**src/rtl/dist_fifo_fwft_pkg.sv**
```systemverilog
// Shared types for the distributed-RAM FWFT FIFO.
// Encodes which of push/pop were accepted on an edge.
package dist_fifo_fwft_pkg;

  typedef enum logic [1:0] {
    OP_NONE = 2'b00,
    OP_RD   = 2'b01,
    OP_WR   = 2'b10,
    OP_BOTH = 2'b11
  } op_e;

endpackage

```
**src/rtl/dist_fifo_fwft_if.sv**
```systemverilog
// Push/pop bus of the FWFT FIFO.
// master = producer/consumer side, slave = FIFO side.
interface dist_fifo_fwft_if #(
  parameter int WIDTH = 32
);
  logic [WIDTH-1:0] d_in;
  logic             wr_en;
  logic [WIDTH-1:0] d_out;
  logic             rd_en;
  logic             full;
  logic             empty;
  logic             afull;
  logic             aempty;

  modport master (
    output d_in, wr_en, rd_en,
    input  d_out, full, empty, afull, aempty
  );

  modport slave (
    input  d_in, wr_en, rd_en,
    output d_out, full, empty, afull, aempty
  );
endinterface

```
**src/rtl/dist_fifo_fwft_ram.sv**
```systemverilog
// Simple dual-port distributed RAM.
// Synchronous write, asynchronous read.
module dist_fifo_ram #(
  parameter int WIDTH  = 32,
  parameter int SIZE   = 32,
  parameter int ADDR_W = $clog2(SIZE)
) (
  input  logic              clk,
  input  logic              we,
  input  logic [ADDR_W-1:0] waddr,
  input  logic [WIDTH-1:0]  wdata,
  input  logic [ADDR_W-1:0] raddr,
  output logic [WIDTH-1:0]  rdata
);

  logic [WIDTH-1:0] mem [SIZE];

  // write port; contents survive reset
  always_ff @(posedge clk) begin
    if (we) mem[waddr] <= wdata;
  end

  assign rdata = mem[raddr];

endmodule

```
**src/rtl/dist_fifo_fwft.sv**
```systemverilog
// First-word-fall-through FIFO on distributed RAM.
// Flags decode from the registered count only.
module dist_fifo_fwft
  import dist_fifo_fwft_pkg::*;
#(
  parameter int WIDTH = 32,
  parameter int SIZE  = 32,
  parameter int ID    = 0
) (
  input logic           clk,
  input logic           reset,
  dist_fifo_fwft_if.slave bus
);

  localparam int ADDR_W       = $clog2(SIZE);
  localparam int AFULL_LEVEL  = SIZE - 4;
  localparam int AEMPTY_LEVEL = 4;

  localparam logic [ADDR_W:0] CNT_FULL =
    (ADDR_W+1)'(SIZE);
  localparam logic [ADDR_W:0] CNT_AFULL =
    (ADDR_W+1)'(AFULL_LEVEL);
  localparam logic [ADDR_W:0] CNT_AEMPTY =
    (ADDR_W+1)'(AEMPTY_LEVEL);

  logic [ADDR_W-1:0] wr_ptr_q, wr_ptr_d;
  logic [ADDR_W-1:0] rd_ptr_q, rd_ptr_d;
  logic [ADDR_W:0]   count_q, count_d;
  logic              wr_ok, rd_ok;
  op_e               op;

  assign wr_ok = bus.wr_en & ~bus.full;
  assign rd_ok = bus.rd_en & ~bus.empty;
  assign op    = op_e'({wr_ok, rd_ok});

  dist_fifo_ram #(
    .WIDTH (WIDTH),
    .SIZE  (SIZE),
    .ADDR_W(ADDR_W)
  ) u_ram (
    .clk  (clk),
    .we   (wr_ok),
    .waddr(wr_ptr_q),
    .wdata(bus.d_in),
    .raddr(rd_ptr_q),
    .rdata(bus.d_out)
  );

  // next pointers and occupancy from accepted ops
  always_comb begin
    wr_ptr_d = wr_ptr_q;
    rd_ptr_d = rd_ptr_q;
    count_d  = count_q;
    unique case (op)
      OP_WR: begin
        wr_ptr_d = wr_ptr_q + 1'b1;
        count_d  = count_q + 1'b1;
      end
      OP_RD: begin
        rd_ptr_d = rd_ptr_q + 1'b1;
        count_d  = count_q - 1'b1;
      end
      OP_BOTH: begin
        wr_ptr_d = wr_ptr_q + 1'b1;
        rd_ptr_d = rd_ptr_q + 1'b1;
      end
      OP_NONE: ;
    endcase
  end

  // state registers, reset dominates
  always_ff @(posedge clk) begin
    if (reset) begin
      wr_ptr_q <= '0;
      rd_ptr_q <= '0;
      count_q  <= '0;
    end else begin
      wr_ptr_q <= wr_ptr_d;
      rd_ptr_q <= rd_ptr_d;
      count_q  <= count_d;
    end
  end

  // misuse notes for simulation logs
  always_ff @(posedge clk) begin
    if (!reset && bus.wr_en && bus.full)
      $info("dist_fifo %0d: overflow", ID);
    if (!reset && bus.rd_en && bus.empty)
      $info("dist_fifo %0d: underflow", ID);
  end

  assign bus.full   = (count_q == CNT_FULL);
  assign bus.empty  = (count_q == '0);
  assign bus.afull  = (count_q >= CNT_AFULL);
  assign bus.aempty = (count_q <= CNT_AEMPTY);

endmodule

```
**src/flat_wrapper.sv**
```systemverilog
// flat-port wrapper written by rule: the top's interface ports become plain ports
module dist_fifo_fwft_flat import dist_fifo_fwft_pkg::*;
#(
  parameter int WIDTH = 32,
  parameter int SIZE  = 32,
  parameter int ID    = 0
)
  (clk, reset, bus_d_in, bus_wr_en, bus_rd_en, bus_d_out, bus_full, bus_empty, bus_afull, bus_aempty);
  dist_fifo_fwft_if #(.WIDTH(WIDTH)) bus_i ();
  input logic clk;
  input logic reset;
  input wire logic [$bits(bus_i.d_in)-1:0] bus_d_in;
  input wire logic [$bits(bus_i.wr_en)-1:0] bus_wr_en;
  input wire logic [$bits(bus_i.rd_en)-1:0] bus_rd_en;
  output wire logic [$bits(bus_i.d_out)-1:0] bus_d_out;
  output wire logic [$bits(bus_i.full)-1:0] bus_full;
  output wire logic [$bits(bus_i.empty)-1:0] bus_empty;
  output wire logic [$bits(bus_i.afull)-1:0] bus_afull;
  output wire logic [$bits(bus_i.aempty)-1:0] bus_aempty;
  assign bus_i.d_in = bus_d_in;
  assign bus_i.wr_en = bus_wr_en;
  assign bus_i.rd_en = bus_rd_en;
  assign bus_d_out = bus_i.d_out;
  assign bus_full = bus_i.full;
  assign bus_empty = bus_i.empty;
  assign bus_afull = bus_i.afull;
  assign bus_aempty = bus_i.aempty;
  dist_fifo_fwft #(.WIDTH(WIDTH), .SIZE(SIZE), .ID(ID)) u_core (.clk(clk), .reset(reset), .bus(bus_i));
endmodule
```
**config.mk**
```make
export PLATFORM = asap7
export DESIGN_NAME = dist_fifo_fwft_flat
export DESIGN_NICKNAME = d
export VERILOG_FILES = /design/src/rtl/dist_fifo_fwft_pkg.sv /design/src/rtl/dist_fifo_fwft_if.sv /design/src/rtl/dist_fifo_fwft_ram.sv /design/src/rtl/dist_fifo_fwft.sv /design/src/flat_wrapper.sv
export SDC_FILE = /design/constraint.sdc
export NUM_CORES = 1
export LEC_CHECK = 0
export BUFFER_PORTS_ARGS = -buffer_cell BUFx4_ASAP7_75t_R
export CAP_MARGIN = 20
export CORE_AREA = 1 1 42.5 34.5
export CORNER = BC
export CTS_CLUSTER_DIAMETER = 10
export DETAILED_ROUTE_END_ITERATION = 7
export DIE_AREA = 0 0 43.5 35.5
export GPL_TIMING_DRIVEN = 0
export PLACE_DENSITY_LB_ADDON = 0.12
export SLEW_MARGIN = 20
export SYNTH_ARGS = -nofsm -noshare
export SYNTH_HDL_FRONTEND = slang
export SYNTH_HIERARCHICAL = 1
export SYNTH_MINIMUM_KEEP_SIZE = 0
export SYNTH_SLANG_ARGS = --single-unit
```
**constraint.sdc**
```tcl
# times in ps, capacitances in fF
create_clock -name clk -period 314 [get_ports clk]
set_input_delay 31.4 -clock clk [delete_from_list [all_inputs] [get_ports clk]]
set_output_delay 31.4 -clock clk [all_outputs]
set_load 5 [all_outputs]
```
==> results of run 1 <==
worst max-delay path, stage by stage, from the launching register on:
cell	delay, ps
DFFHQNx1	40
INVx1	12
BUFx6f	16
INVx3	14
BUFx12f	16
BUFx3	30
NAND2x1	11
AO33x2	32
OR4x1	38
AND4x2	25
BUFx6f	16
where the power goes:
group | internal [mW] | switching, mW
Clock | 2.00 | 1.84
Sequential | 5.64 | 0.358
Combinational | 1.76 | 2.14
cell usage in the layout (no fill, tap or decap), types with 2 or more instances in the layout:
cell,n
DFFHQNx1,1039
NAND2x1,994
AO21x1,947
NOR2x1,771
BUFx2,465
OA21x2,270
INVx1,181
AO33x2,177
AND3x1,121
BUFx3,113
OA211x2,107
BUFx6f,61
BUFx4,56
AND2x2,50
OR4x1,50
BUFx16f,48
BUFx4f,38
OR3x1,17
AND4x1,16
BUFx12f,16
INVx3,13
BUFx12,9
AOI22x1,9
XNOR2x2,8
AND4x2,7
AND3x2,6
BUFx8,5
BUFx24,5
OR2x2,5
NAND2x2,5
INVx5,4
AO21x2,2
XNOR2x1,2
NOR3x1,2
OR5x1,2
AO32x1,2
NOR2x2,2
synthesized netlist by cell type, drive strengths merged:
master | n | area (um2)
NAND2 | 999 | 87.4
OA211 | 107 | 12.5
FA | 1 | 0.204
OR3 | 17 | 1.49
OA21 | 270 | 27.6
AND3 | 127 | 11.1
AOI21 | 1 | 0.117
NOR3 | 2 | 0.321
INV | 188 | 8.37
XNOR2 | 10 | 1.63
OR4 | 50 | 5.10
AO21 | 949 | 83.0
AND4 | 23 | 2.38
AO33 | 177 | 25.8
OR2 | 5 | 0.437
AND2 | 51 | 4.52
OR5 | 2 | 0.233
AND5 | 1 | 0.292
AOI22 | 9 | 1.31
BUF | 515 | 39.7
NOR2 | 773 | 67.6
DFFHQN | 1040 | 303
AO32 | 2 | 0.233
AOI211 | 1 | 0.175
OAI21 | 1 | 0.117
worst max path at each step:
stage	from	slack, ps	cells after the start	endpoint
final	u_core/rd_ptr_q[1]	-85	10	bus_d_out[18]
after global routing	u_core/rd_ptr_q[1]	-91	10	bus_d_out[14]
after CTS	u_core/rd_ptr_q[1]	-82	10	bus_d_out[7]
after detailed placement	u_core/rd_ptr_q[2]	-36	9	bus_d_out[22]
after global placement	u_core/rd_ptr_q[2]	-39	9	bus_d_out[22]
after floorplan	u_core/count_q[3]	53	10	u_core/u_ram/mem[16][11]
repair_timing:
action	4_1_cts	5_1_grt
setup endpoints to repair	36	140
gates resized for setup	263	38
hold endpoints to repair	716	0
pin swaps	31	14
setup buffers	11	0
gates cloned	4	0
hold buffers	132	0
final cells by class:
class | count | area, um2 | area share
Buffer | 515 | 46.6 | 0.0626
Multi-Input combinational cell | 3578 | 334 | 0.449
Clock inverter | 12 | 1.24 | 0.00167
Sequential cell | 1040 | 303 | 0.408
Tap cell | 308 | 8.98 | 0.0121
Timing Repair Buffer | 218 | 19.0 | 0.0255
Clock buffer | 83 | 22.0 | 0.0296
Inverter | 188 | 8.47 | 0.0114
sequential cells by signal, indices dropped and copies added (netlist names):
signal            count
u_core/u_ram/mem   1024
u_core/count_q        6
u_core/rd_ptr_q       5
u_core/wr_ptr_q       5
per-layer routing:
layer,up-vias,GRT usage
M6,0,0.00405
M7,-,0
M4,393,0.0929
M2,29500,0.422
M3,4653,0.323
M1,18300,-
M5,18,0.0315
kinds of logic (layout without fill, tap and decap cells):
kind of cell,Yosys count,in the layout,synth area share
buffers and inverters,703,1016,0.0702
XOR/XNOR,10,10,0.00238
AND/OR/NAND/NOR,2050,2050,0.264
AO/OA/AOI/OAI,1517,1517,0.220
adder cells (fa/ha/maj),1,1,0.000298
flip-flops,1040,1040,0.443
metrics by stage:
step | utilization | TNS (ps) | hold WS (ps)
final | 0.540 | -2405 | 6.77
after global routing | 0.540 | -2720 | 5.12
after CTS | 0.539 | -2502 | 1.98
after detailed placement | 0.509 | -662 | 44.5
after global placement | 0.509 | -678 | 44.5
after floorplan | - | 0 | 26.1
==> run_results.csv, run 1 <==
group,metric,value,unit
min_path,hold_path_class,"in2reg",
final_layout,fin_area,744,um2
sta,finalMaxSlewViolations,0,
clocking,root_buffer,"BUFx8",
floorplan,initial_core_util,0.497,
setup_path,crit_fanout,11,
routing,detail-route-antenna-nets,0,
sta,finalSetupViolCount,32,
setup_path,cp-start-kind,"register",
sta,fin_crit_sh,1.27,
setup_path,regToRegSetupSlack,1,ps
min_path,worstHoldStart,"bus_d_in[9]",
outcome,failed_checks,"negative setup slack",
clocking,cts_max_path_buffers,3,
synth,syn_area,685,um2
setup_path,reg2reg_from,"u_core/count_q[3]",
placed_design,port_buffers,71,
outcome,status,"finished, violations left",
pwr,vdd_ir_drop_max,9300,uV
sta,tightestPinTransition,89.5,ps
sta,finClkSkew,9.76,ps
clocking,cts_sinks,1040,
routing,wl_m2,8570,um
synth,netlist_instances,5321,
placed_design,pre_cts_ws,-36.0,ps
setup_path,crit_arrival,367,ps
placed_design,dp.cells,5700,
run,cap_viol_max_count,0,
final_layout,area_growth,8.58,%
routing,m4WireLength,4250,um
floorplan,std_cell_rows,123,
floorplan,pin_count,72,
routing,top_layer,"M6",
final_layout,fillers,7172,
setup_path,reg2regPathDepth,10,
min_path,whs_path_depth,5,
synth,synth_seq_cells,1040,
placed_design,dp_hpwl,17200,um
final_layout,fin_nets,5630,
min_path,hold_end,"u_core/u_ram/mem[20][9]",
final_layout,insertedDiodeCount,0,
clocking,worstSkewPairLatency,85,ps
floorplan,core,1380,um2
routing,drtIter0Drc,1369,
setup_path,path_class,"reg2out",
grt,grt_max_degree,27,
clocking,cts_tree,"built",
routing,wire_per_inst,3.99,um
setup_path,regToRegEndpoint,"u_core/u_ram/mem[5][22]",
grt,grt_overflow,0,
routing,vias_per_cell,8.90,
routing,route.vias.total,52900,
synth,synth.avg_cell_area,0.129,um2
floorplan,die_area,1540,um2
grt,grt_first_pass_wirelength,31500,um
floorplan,chipHeight,35.5,um
floorplan,die_w,43.5,um
synth,yosysUniqueCellTypes,36,
sta,max_clock_freq,2510,MHz
clocking,htree_levels,2,
clocking,numCtsBuffers,52,
synth,ys_seq_area_frac,0.443,
sta,max-slew-margin-rel,0.720,
setup_path,worstPathRequired,283,ps
sta,layout_setup_ws,-84.6,ps
routing,first_pass_iters,5,
pwr,powerDensity,18500,nW/um2
routing,drt-total-wl,23700,um
synth,syn-num-nets,5358,
pwr,p_leak,517,nW
clocking,clk_pin_slew,22,ps
routing,route.m3.wl,10200,um
sta,layout_min_cycle_time,399,ps
grt,grt_pass1_vias,42700,
placed_design,place.gp.congestion,0.660,
final_layout,stdcell_count,5942,
routing,drc,0,
grt,grt_use_total,0.177,
synth,ys_warn_count,34,
setup_path,critPathCaptureType,"primary output",
placed_design,placed_cell_area,701,um2
final_layout,layout-drive-gt1-share,0.262,
sta,grt_setup_unrepaired,"yes",
sta,finalHoldViolCount,0,
pwr,power.total,13.7,mW
Power figures use the tool's default switching activity.
==> run 2: changes to the inputs <==
--- a/config.mk
+++ b/config.mk
@@ -10,10 +10,12 @@
 export CORE_AREA = 1 1 42.5 34.5
 export CORNER = BC
 export CTS_CLUSTER_DIAMETER = 10
+export CTS_CLUSTER_SIZE = 40
 export DETAILED_ROUTE_END_ITERATION = 7
 export DIE_AREA = 0 0 43.5 35.5
 export GPL_TIMING_DRIVEN = 0
 export PLACE_DENSITY_LB_ADDON = 0.12
+export SETUP_SLACK_MARGIN = 40.0
 export SLEW_MARGIN = 20
 export SYNTH_ARGS = -nofsm -noshare
 export SYNTH_HDL_FRONTEND = slang
==> run 2 against run 1 <==
The flow still finishes with violations (negative setup slack). Maximum frequency rose by 1.2%. Largest cell class unchanged. Worst hold slack better by 2.2 ps. Setup slack improved by 4.8 ps. Critical endpoint is now bus_d_out[9]. Final cell count decreased by 0.30%.
==> run_results.csv, run 2 (synthesis gave the netlist of run 1 again) <==
group,metric,value,unit
pwr,seq_power_share,0.450,
sta,finalHoldWorstSlack,8.92,ps
grt,grt_max_degree,41,
setup_path,path_buf_inv,6,
setup_path,max_stage_delay,43,ps
sta,finalMaxSlewViolations,0,
pwr,swShare,0.330,
grt,grt_use_total,0.176,
sta,layout_setup_ws,-79.8,ps
setup_path,critPathCaptureType,"primary output",
outcome,status,"finished, violations left",
min_path,hold_path_class,"in2reg",
setup_path,path_depth,9,
routing,first_pass_iters,4,
pwr,pwr-share-clk,0.251,
grt,grt_overflow,0,
clocking,cts_sinks,1040,
sta,layout_min_cycle_time,394,ps
setup_path,crit_fanout,10,
setup_path,cp-start-kind,"register",
setup_path,crit_chain,"INVx1, BUFx6f, BUFx12f, BUFx3, BUFx4f, OA211x2, OR4x1, AND4x1, BUFx4",
pwr,p_comb_frac,0.299,
routing,drtIter0Drc,1348,
floorplan,die_w,43.5,um
pwr,vdd_ir_drop_max,7990,uV
floorplan,std_cell_rows,123,
final_layout,reg.largest.list,"u_core/u_ram/mem: 1024 flops, u_core/count_q: 6 flops",
floorplan,initial_core_util,0.497,
placed_design,place.gp.congestion,0.660,
routing,drc,0,
grt,grt_first_pass_wirelength,31500,um
placed_design,dp_hpwl,17200,um
routing,vias_per_cell,8.90,
final_layout,largest_reg_flops,1024,
clocking,root_buffer,"BUFx8",
sta,max-slew-margin-rel,0.752,
floorplan,chipHeight,35.5,um
floorplan,pin_count,72,
outcome,failed_checks,"negative setup slack",
run,cap_viol_max_count,0,
sta,finClkSkew,11.7,ps
clocking,clk_pin_slew,26,ps
final_layout,final_cell_mix,"1037 x DFFHQNx1, 992 x NAND2x1, 947 x AO21x1",
final_layout,layout-drive-gt1-share,0.261,
final_layout,area_growth,9.11,%
pwr,p_leak,525,nW
pwr,p_sw,4.38,mW
floorplan,core,1380,um2
routing,detail-route-antenna-nets,0,
sta,tightestPinTransition,79.5,ps
final_layout,fin_nets,5625,
sta,grt_setup_unrepaired,"yes",
clocking,htree_levels,2,
setup_path,worstPathRequired,283,ps
final_layout,insertedDiodeCount,0,
setup_path,path_class,"reg2out",
routing,drt-total-wl,23800,um
final_layout,layout.cells.most_common,"DFFHQNx1",
pwr,powerDensity,17800,nW/um2
sta,finalSetupViolCount,32,
min_path,whs_path_depth,6,
final_layout,multi_input_area,335,um2
final_layout,fillers,7156,
setup_path,crit_arrival,362,ps
final_layout,seq_area,303,um2
routing,route.vias.total,52700,
final_layout,regMostFlops,"u_core/u_ram/mem",
placed_design,pre_cts_ws,-36.0,ps
floorplan,die_area,1540,um2
setup_path,reg2regPathDepth,9,
sta,fin_setup_tns,-2383,ps
grt,grt_pass1_vias,42500,
sta,finalHoldViolCount,0,
clocking,worstSkewPairLatency,83,ps
clocking,cts_tree,"built",
pwr,intPower,8.90,mW
clocking,cts_max_path_buffers,3,
setup_path,path_delay_family,"buffers and inverters",
placed_design,port_buffers,71,
routing,wire_per_inst,4.02,um
sta,max_clock_freq,2540,MHz
final_layout,final_util,0.543,
clocking,numCtsBuffers,38,
setup_path,critPathSlowestCell,"DFFHQNx1",
sta,fin_crit_sh,1.25,
## run 2: metrics by stage
stage	cell area, um2	std cells	total power [mW]
final	747	5924	13.3
after global routing	747	5924	13.4
after CTS	741	5901	13.1
after detailed placement	701	5700	9.71
after global placement	701	5700	9.71
after floorplan	685	5321	8.73
## run 2: final timing paths
| kind | slack (ps) | end | start |
|---|---|---|---|
| max | -80 | bus_d_out[9] | u_core/rd_ptr_q[1] |
| min | 9 | u_core/rd_ptr_q[1] | reset |
| max reg2reg | 41 | u_core/u_ram/mem[7][21] | u_core/count_q[1] |
| min reg2reg | 45 | u_core/u_ram/mem[21][13] | u_core/u_ram/mem[21][13] |
## run 2: worst register-to-register path, stage by stage, from the launching register on
cell      delay (ps)
DFFHQNx2          54
AND5x2            27
AO21x2            23
INVx5             13
INVx2             10
OR3x1             32
NOR2x2            28
BUFx4f            46
NOR2x1            15
AO21x1            17
## run 2: per-layer routing
layer / global-route usage / wire (um) / vias to the layer above / share of wire
M1: - / - / 18300 / -
M2: 0.417 / 8540 / 29400 / 0.36
M3: 0.322 / 10300 / 4591 / 0.43
M4: 0.0988 / 4270 / 424 / 0.18
M5: 0.0300 / 589 / 24 / 0.025
M6: 0.00270 / 74 / 0 / 0.0031
M7: 0 / 0 / - / 0
## run 2: final cells by class
class | instances | share of cell area
multi-input combinational | 3578 | 0.448
sequential | 1040 | 0.406
buffer | 515 | 0.0680
timing repair buffer | 227 | 0.0277
clock buffer | 54 | 0.0207
tap | 308 | 0.0120
inverter | 188 | 0.0114
clock inverter | 14 | 0.00632
## run 2: repair_timing
action                                   CTS  global route
setup buffers                             15            12
endpoints found under the hold margin    576             1
pin swaps                                 28            18
endpoints found under the setup margin  1031           755
cloned                                     6            10
hold buffers                             112             1
resized for setup                        361           108
## run 2: power groups by stage
| stage | sequential, mW | clock [mW] | combinational (mW) |
|---|---|---|---|
| detailed placement | 6.17 | 0 | 3.54 |
| CTS | 5.98 | 3.31 | 3.85 |
| finish | 5.97 | 3.33 | 3.97 |
| global placement | 6.17 | 0 | 3.54 |
| global route | 5.99 | 3.43 | 4.03 |
| floorplan | 6.13 | 0 | 2.60 |
==> run 3: changes to the inputs <==
--- a/config.mk
+++ b/config.mk
@@ -5,17 +5,19 @@
 export SDC_FILE = /design/constraint.sdc
 export NUM_CORES = 1
 export LEC_CHECK = 0
+export ABC_AREA = 1
 export BUFFER_PORTS_ARGS = -buffer_cell BUFx4_ASAP7_75t_R
 export CAP_MARGIN = 20
-export CORE_AREA = 1 1 42.5 34.5
+export CORE_AREA = 1 1 45.6 36.9
 export CORNER = BC
 export CTS_CLUSTER_DIAMETER = 10
 export CTS_CLUSTER_SIZE = 40
 export DETAILED_ROUTE_END_ITERATION = 7
-export DIE_AREA = 0 0 43.5 35.5
+export DIE_AREA = 0 0 46.6 37.9
 export GPL_TIMING_DRIVEN = 0
 export PLACE_DENSITY_LB_ADDON = 0.12
 export SETUP_SLACK_MARGIN = 40.0
+export SKIP_LAST_GASP = 1
 export SLEW_MARGIN = 20
 export SYNTH_ARGS = -nofsm -noshare
 export SYNTH_HDL_FRONTEND = slang
==> run 3 against run 2 <==
The run still ends with negative setup slack unresolved. Sequential power shrank 1%. Clock skew grew 0.096 ps. Sequential share of layout area shrank 5.2 points. Final cell count grew 25%. Wire length grew 0.64%. Power grew 12%. Clock power grew 24%. Global-route usage shrank 1.8 points. Critical path type unchanged. Largest power group unchanged. Highest routed layer is now M7.
==> run_results.csv, run 3 <==
group,metric,value,unit
outcome,failed_checks,"negative setup slack",
final_layout,multi_input_area,400,um2
synth,synth.area.top_cells,"DFFHQNx1 38%, NOR2x1 11%, NAND2x1 11%",
synth,synth_comb_area_leader,"compound AO/OA/AOI/OAI gates",
routing,route.vias.total,58400,
synth,synth_top_area_share,0.384,
synth,syn_area,790,um2
final_layout,layout-drive-gt1-share,0.144,
pwr,power.total,14.8,mW
routing,drc,0,
setup_path,crit_fanout,8,
placed_design,dp_hpwl,17600,um
pwr,seq_power_share,0.398,
setup_path,critPathSlowestCell,"DFFHQNx1",
pwr,pwr-share-clk,0.278,
setup_path,worstPathRequired,283,ps
run,cap_viol_max_count,0,
synth,ys_warn_count,34,
routing,detail-route-antenna-nets,0,
final_layout,final_cell_mix,"1038 x DFFHQNx1, 1035 x NOR2x1, 1019 x INVx1",
setup_path,critPathCaptureType,"primary output",
floorplan,core,1590,um2
pwr,swShare,0.355,
grt,grt_first_pass_wirelength,32800,um
synth,synth_compound_area_frac,0.261,
floorplan,chipHeight,37.9,um
routing,drtIter0Drc,965,
final_layout,regMostFlops,"u_core/u_ram/mem",
routing,first_pass_iters,5,
clocking,htree_levels,2,
sta,fin_crit_sh,1.18,
synth,netlist_instances,6760,
min_path,hold_path_class,"in2reg",
synth,synth_top_flop_cell,"DFFHQNx1",
floorplan,pin_count,72,
setup_path,cp_common_cell,"BUFx12f",
routing,wire_per_inst,3.25,um
setup_path,cp-start-kind,"register",
routing,drt-total-wl,24000,um
sta,finalMaxSlewViolations,0,
synth,yosysMostFrequentCell,"DFFHQNx1",
clocking,clk_pin_slew,21,ps
sta,finalSetupViolCount,32,
clocking,root_buffer,"BUFx16f",
clocking,cts_sinks,1040,
clocking,cts_tree,"built",
clocking,numCtsBuffers,43,
pwr,p_comb_frac,0.324,
synth,synthSimpleGateAreaFrac,0.241,
final_layout,fillers,8813,
floorplan,initial_core_util,0.497,
sta,grt_setup_unrepaired,"yes",
setup_path,path_class,"reg2out",
floorplan,die_w,46.6,um
synth,synth_commonest_cells,"1040 x DFFHQNx1, 1036 x NOR2x1, 1020 x INVx1",
sta,max-slew-margin-rel,0.613,
sta,finalHoldViolCount,0,
final_layout,reg.largest.list,"u_core/u_ram/mem: 1024 flops, u_core/count_q: 6 flops",
synth,synthAdderAreaFrac,0.000258,
pwr,p_leak,579,nW
grt,grt_overflow,0,
sta,finClkSkew,11.8,ps
outcome,status,"finished, violations left",
pwr,intPower,9.54,mW
floorplan,die_area,1770,um2
pwr,vdd_ir_drop_max,7980,uV
grt,grt_use_total,0.158,
clocking,cts_max_path_buffers,3,
setup_path,crit_chain,"INVx2, BUFx6f, INVx5, BUFx12f, BUFx12f, BUFx12f, BUFx12f, NAND2x2, AOI21x1, OAI21x1, AOI21x1, OAI21x1, NAND2x1, BUFx6f",
synth,syn-num-nets,6797,
synth,async_reset_ff_frac,0,
pwr,p_sw,5.26,mW
final_layout,largest_reg_flops,1024,
setup_path,max_stage_delay,42,ps
placed_design,dp.cells,7161,
synth,ys_seq_area_frac,0.384,
synth,synth_area_leader_cell,"DFFHQNx1",
pwr,powerDensity,17300,nW/um2
routing,vias_per_cell,7.91,
clocking,worstSkewPairLatency,76,ps
placed_design,port_buffers,70,
sta,tightestPinTransition,124,ps
final_layout,layout.cells.most_common,"DFFHQNx1",
final_layout,insertedDiodeCount,0,
setup_path,crit_arrival,339,ps
final_layout,fin_nets,7054,
grt,grt_max_degree,40,
synth,yosysUniqueCellTypes,29,
sta,max_clock_freq,2700,MHz
synth,synth.avg_cell_area,0.117,um2
setup_path,path_buf_inv,8,
sta,layout_setup_ws,-56.3,ps
final_layout,area_growth,8.58,%
synth,synth_seq_cells,1040,
sta,layout_min_cycle_time,370,ps
floorplan,std_cell_rows,132,
grt,grt_pass1_vias,48200,
synth,synth_xor_area_frac,0.00166,
setup_path,path_delay_family,"buffers and inverters",
placed_design,place.gp.congestion,0.634,
final_layout,stdcell_count,7380,
final_layout,seq_area,303,um2
==> run 3: cell types whose count changed after synthesis, moves of 39 or more <==
cell,before,now
AND3x1,125,19
AO21x1,947,986
AO33x2,177,0
AOI21x1,1,581
BUFx2,429,328
BUFx3,66,119
INVx1,183,1020
NOR2x1,773,1036
OA211x2,107,1
OA21x2,270,79
OAI21x1,1,364
OR4x1,50,0
==> run 3: path summary, 6_finish.rpt <==
kind	from	endpoint	slack [ps]	depth (start not counted)
min	bus_d_in[6]	u_core/u_ram/mem[4][6]	11	4
max	u_core/rd_ptr_q[0]	bus_d_out[15]	-56	14
min reg2reg	u_core/u_ram/mem[8][30]	u_core/u_ram/mem[8][30]	45	2
max reg2reg	u_core/count_q[3]	u_core/u_ram/mem[9][5]	40	12
==> run 3: metrics by stage <==
stage	setup slack (ps)	TNS [ps]	util	hold slack, ps	cell area (um2)
after floorplan	71.8	0	-	37.0	790
after global placement	6.17	0	0.508	44.2	807
after detailed placement	6.32	0	0.508	44.2	807
after CTS	-54.1	-1631	0.537	0.242	852
after global routing	-60.4	-1787	0.540	4.74	857
final	-56.3	-1502	0.540	10.6	857
==> run 3: cells by family (layout without fill, tap and decap cells) <==
family	count (synthesis)	count (layout)
AOI/OAI and AO/OA	2020	2020
and+or+nand+nor	2153	2153
DFF	1040	1040
buffers and inverters	1538	1827
adders and majority gates	1	1
xor gates and xnor gates	8	8
==> run 3: worst min-delay path: cells and delay by family <==
kind / cells / cell delay (ps)
buffers and inverters: 3 / 49
AOI/OAI and AO/OA: 1 / 18
==> run 3: area by class of cell <==
cell class	count	share of cell area
buffer	513	0.0582
timing repair buffer	212	0.0235
multi-input combinational	4182	0.467
clock buffer	53	0.0240
clock inverter	24	0.0100
inverter	1025	0.0525
tap	331	0.0113
sequential	1040	0.354
==> run 3: per-layer routing <==
| layer | wire, um | global-route usage | part of all wire | vias to the layer above |
|---|---|---|---|---|
| M5 | 431 | 0.0188 | 0.018 | 18 |
| M7 | 26 | 0.00201 | 0.0011 | - |
| M6 | 35 | 0.00175 | 0.0015 | 4 |
| M3 | 10500 | 0.295 | 0.44 | 4098 |
| M1 | - | - | - | 21300 |
| M4 | 3210 | 0.0504 | 0.13 | 257 |
| M2 | 9750 | 0.408 | 0.41 | 32700 |
==> run 3: timing repair <==
item / 4_1_cts / 5_1_grt
resized for setup: 212 / 63
setup endpoints to repair: 265 / 177
pin swaps: 67 / 58
setup buffers: 12 / 20
hold buffers: 101 / 0
hold endpoints to repair: 105 / 0
cloned: 3 / 6
==> run 3: power groups by stage <==
stage	registers, mW	logic, mW	clock network [mW]
6_report	5.89	4.79	4.12
5_1_grt	5.90	4.91	4.25
4_1_cts	5.90	4.64	4.12
3_5_place_dp	6.09	4.33	0
3_3_place_gp	6.09	4.32	0
2_1_floorplan	6.08	3.34	0
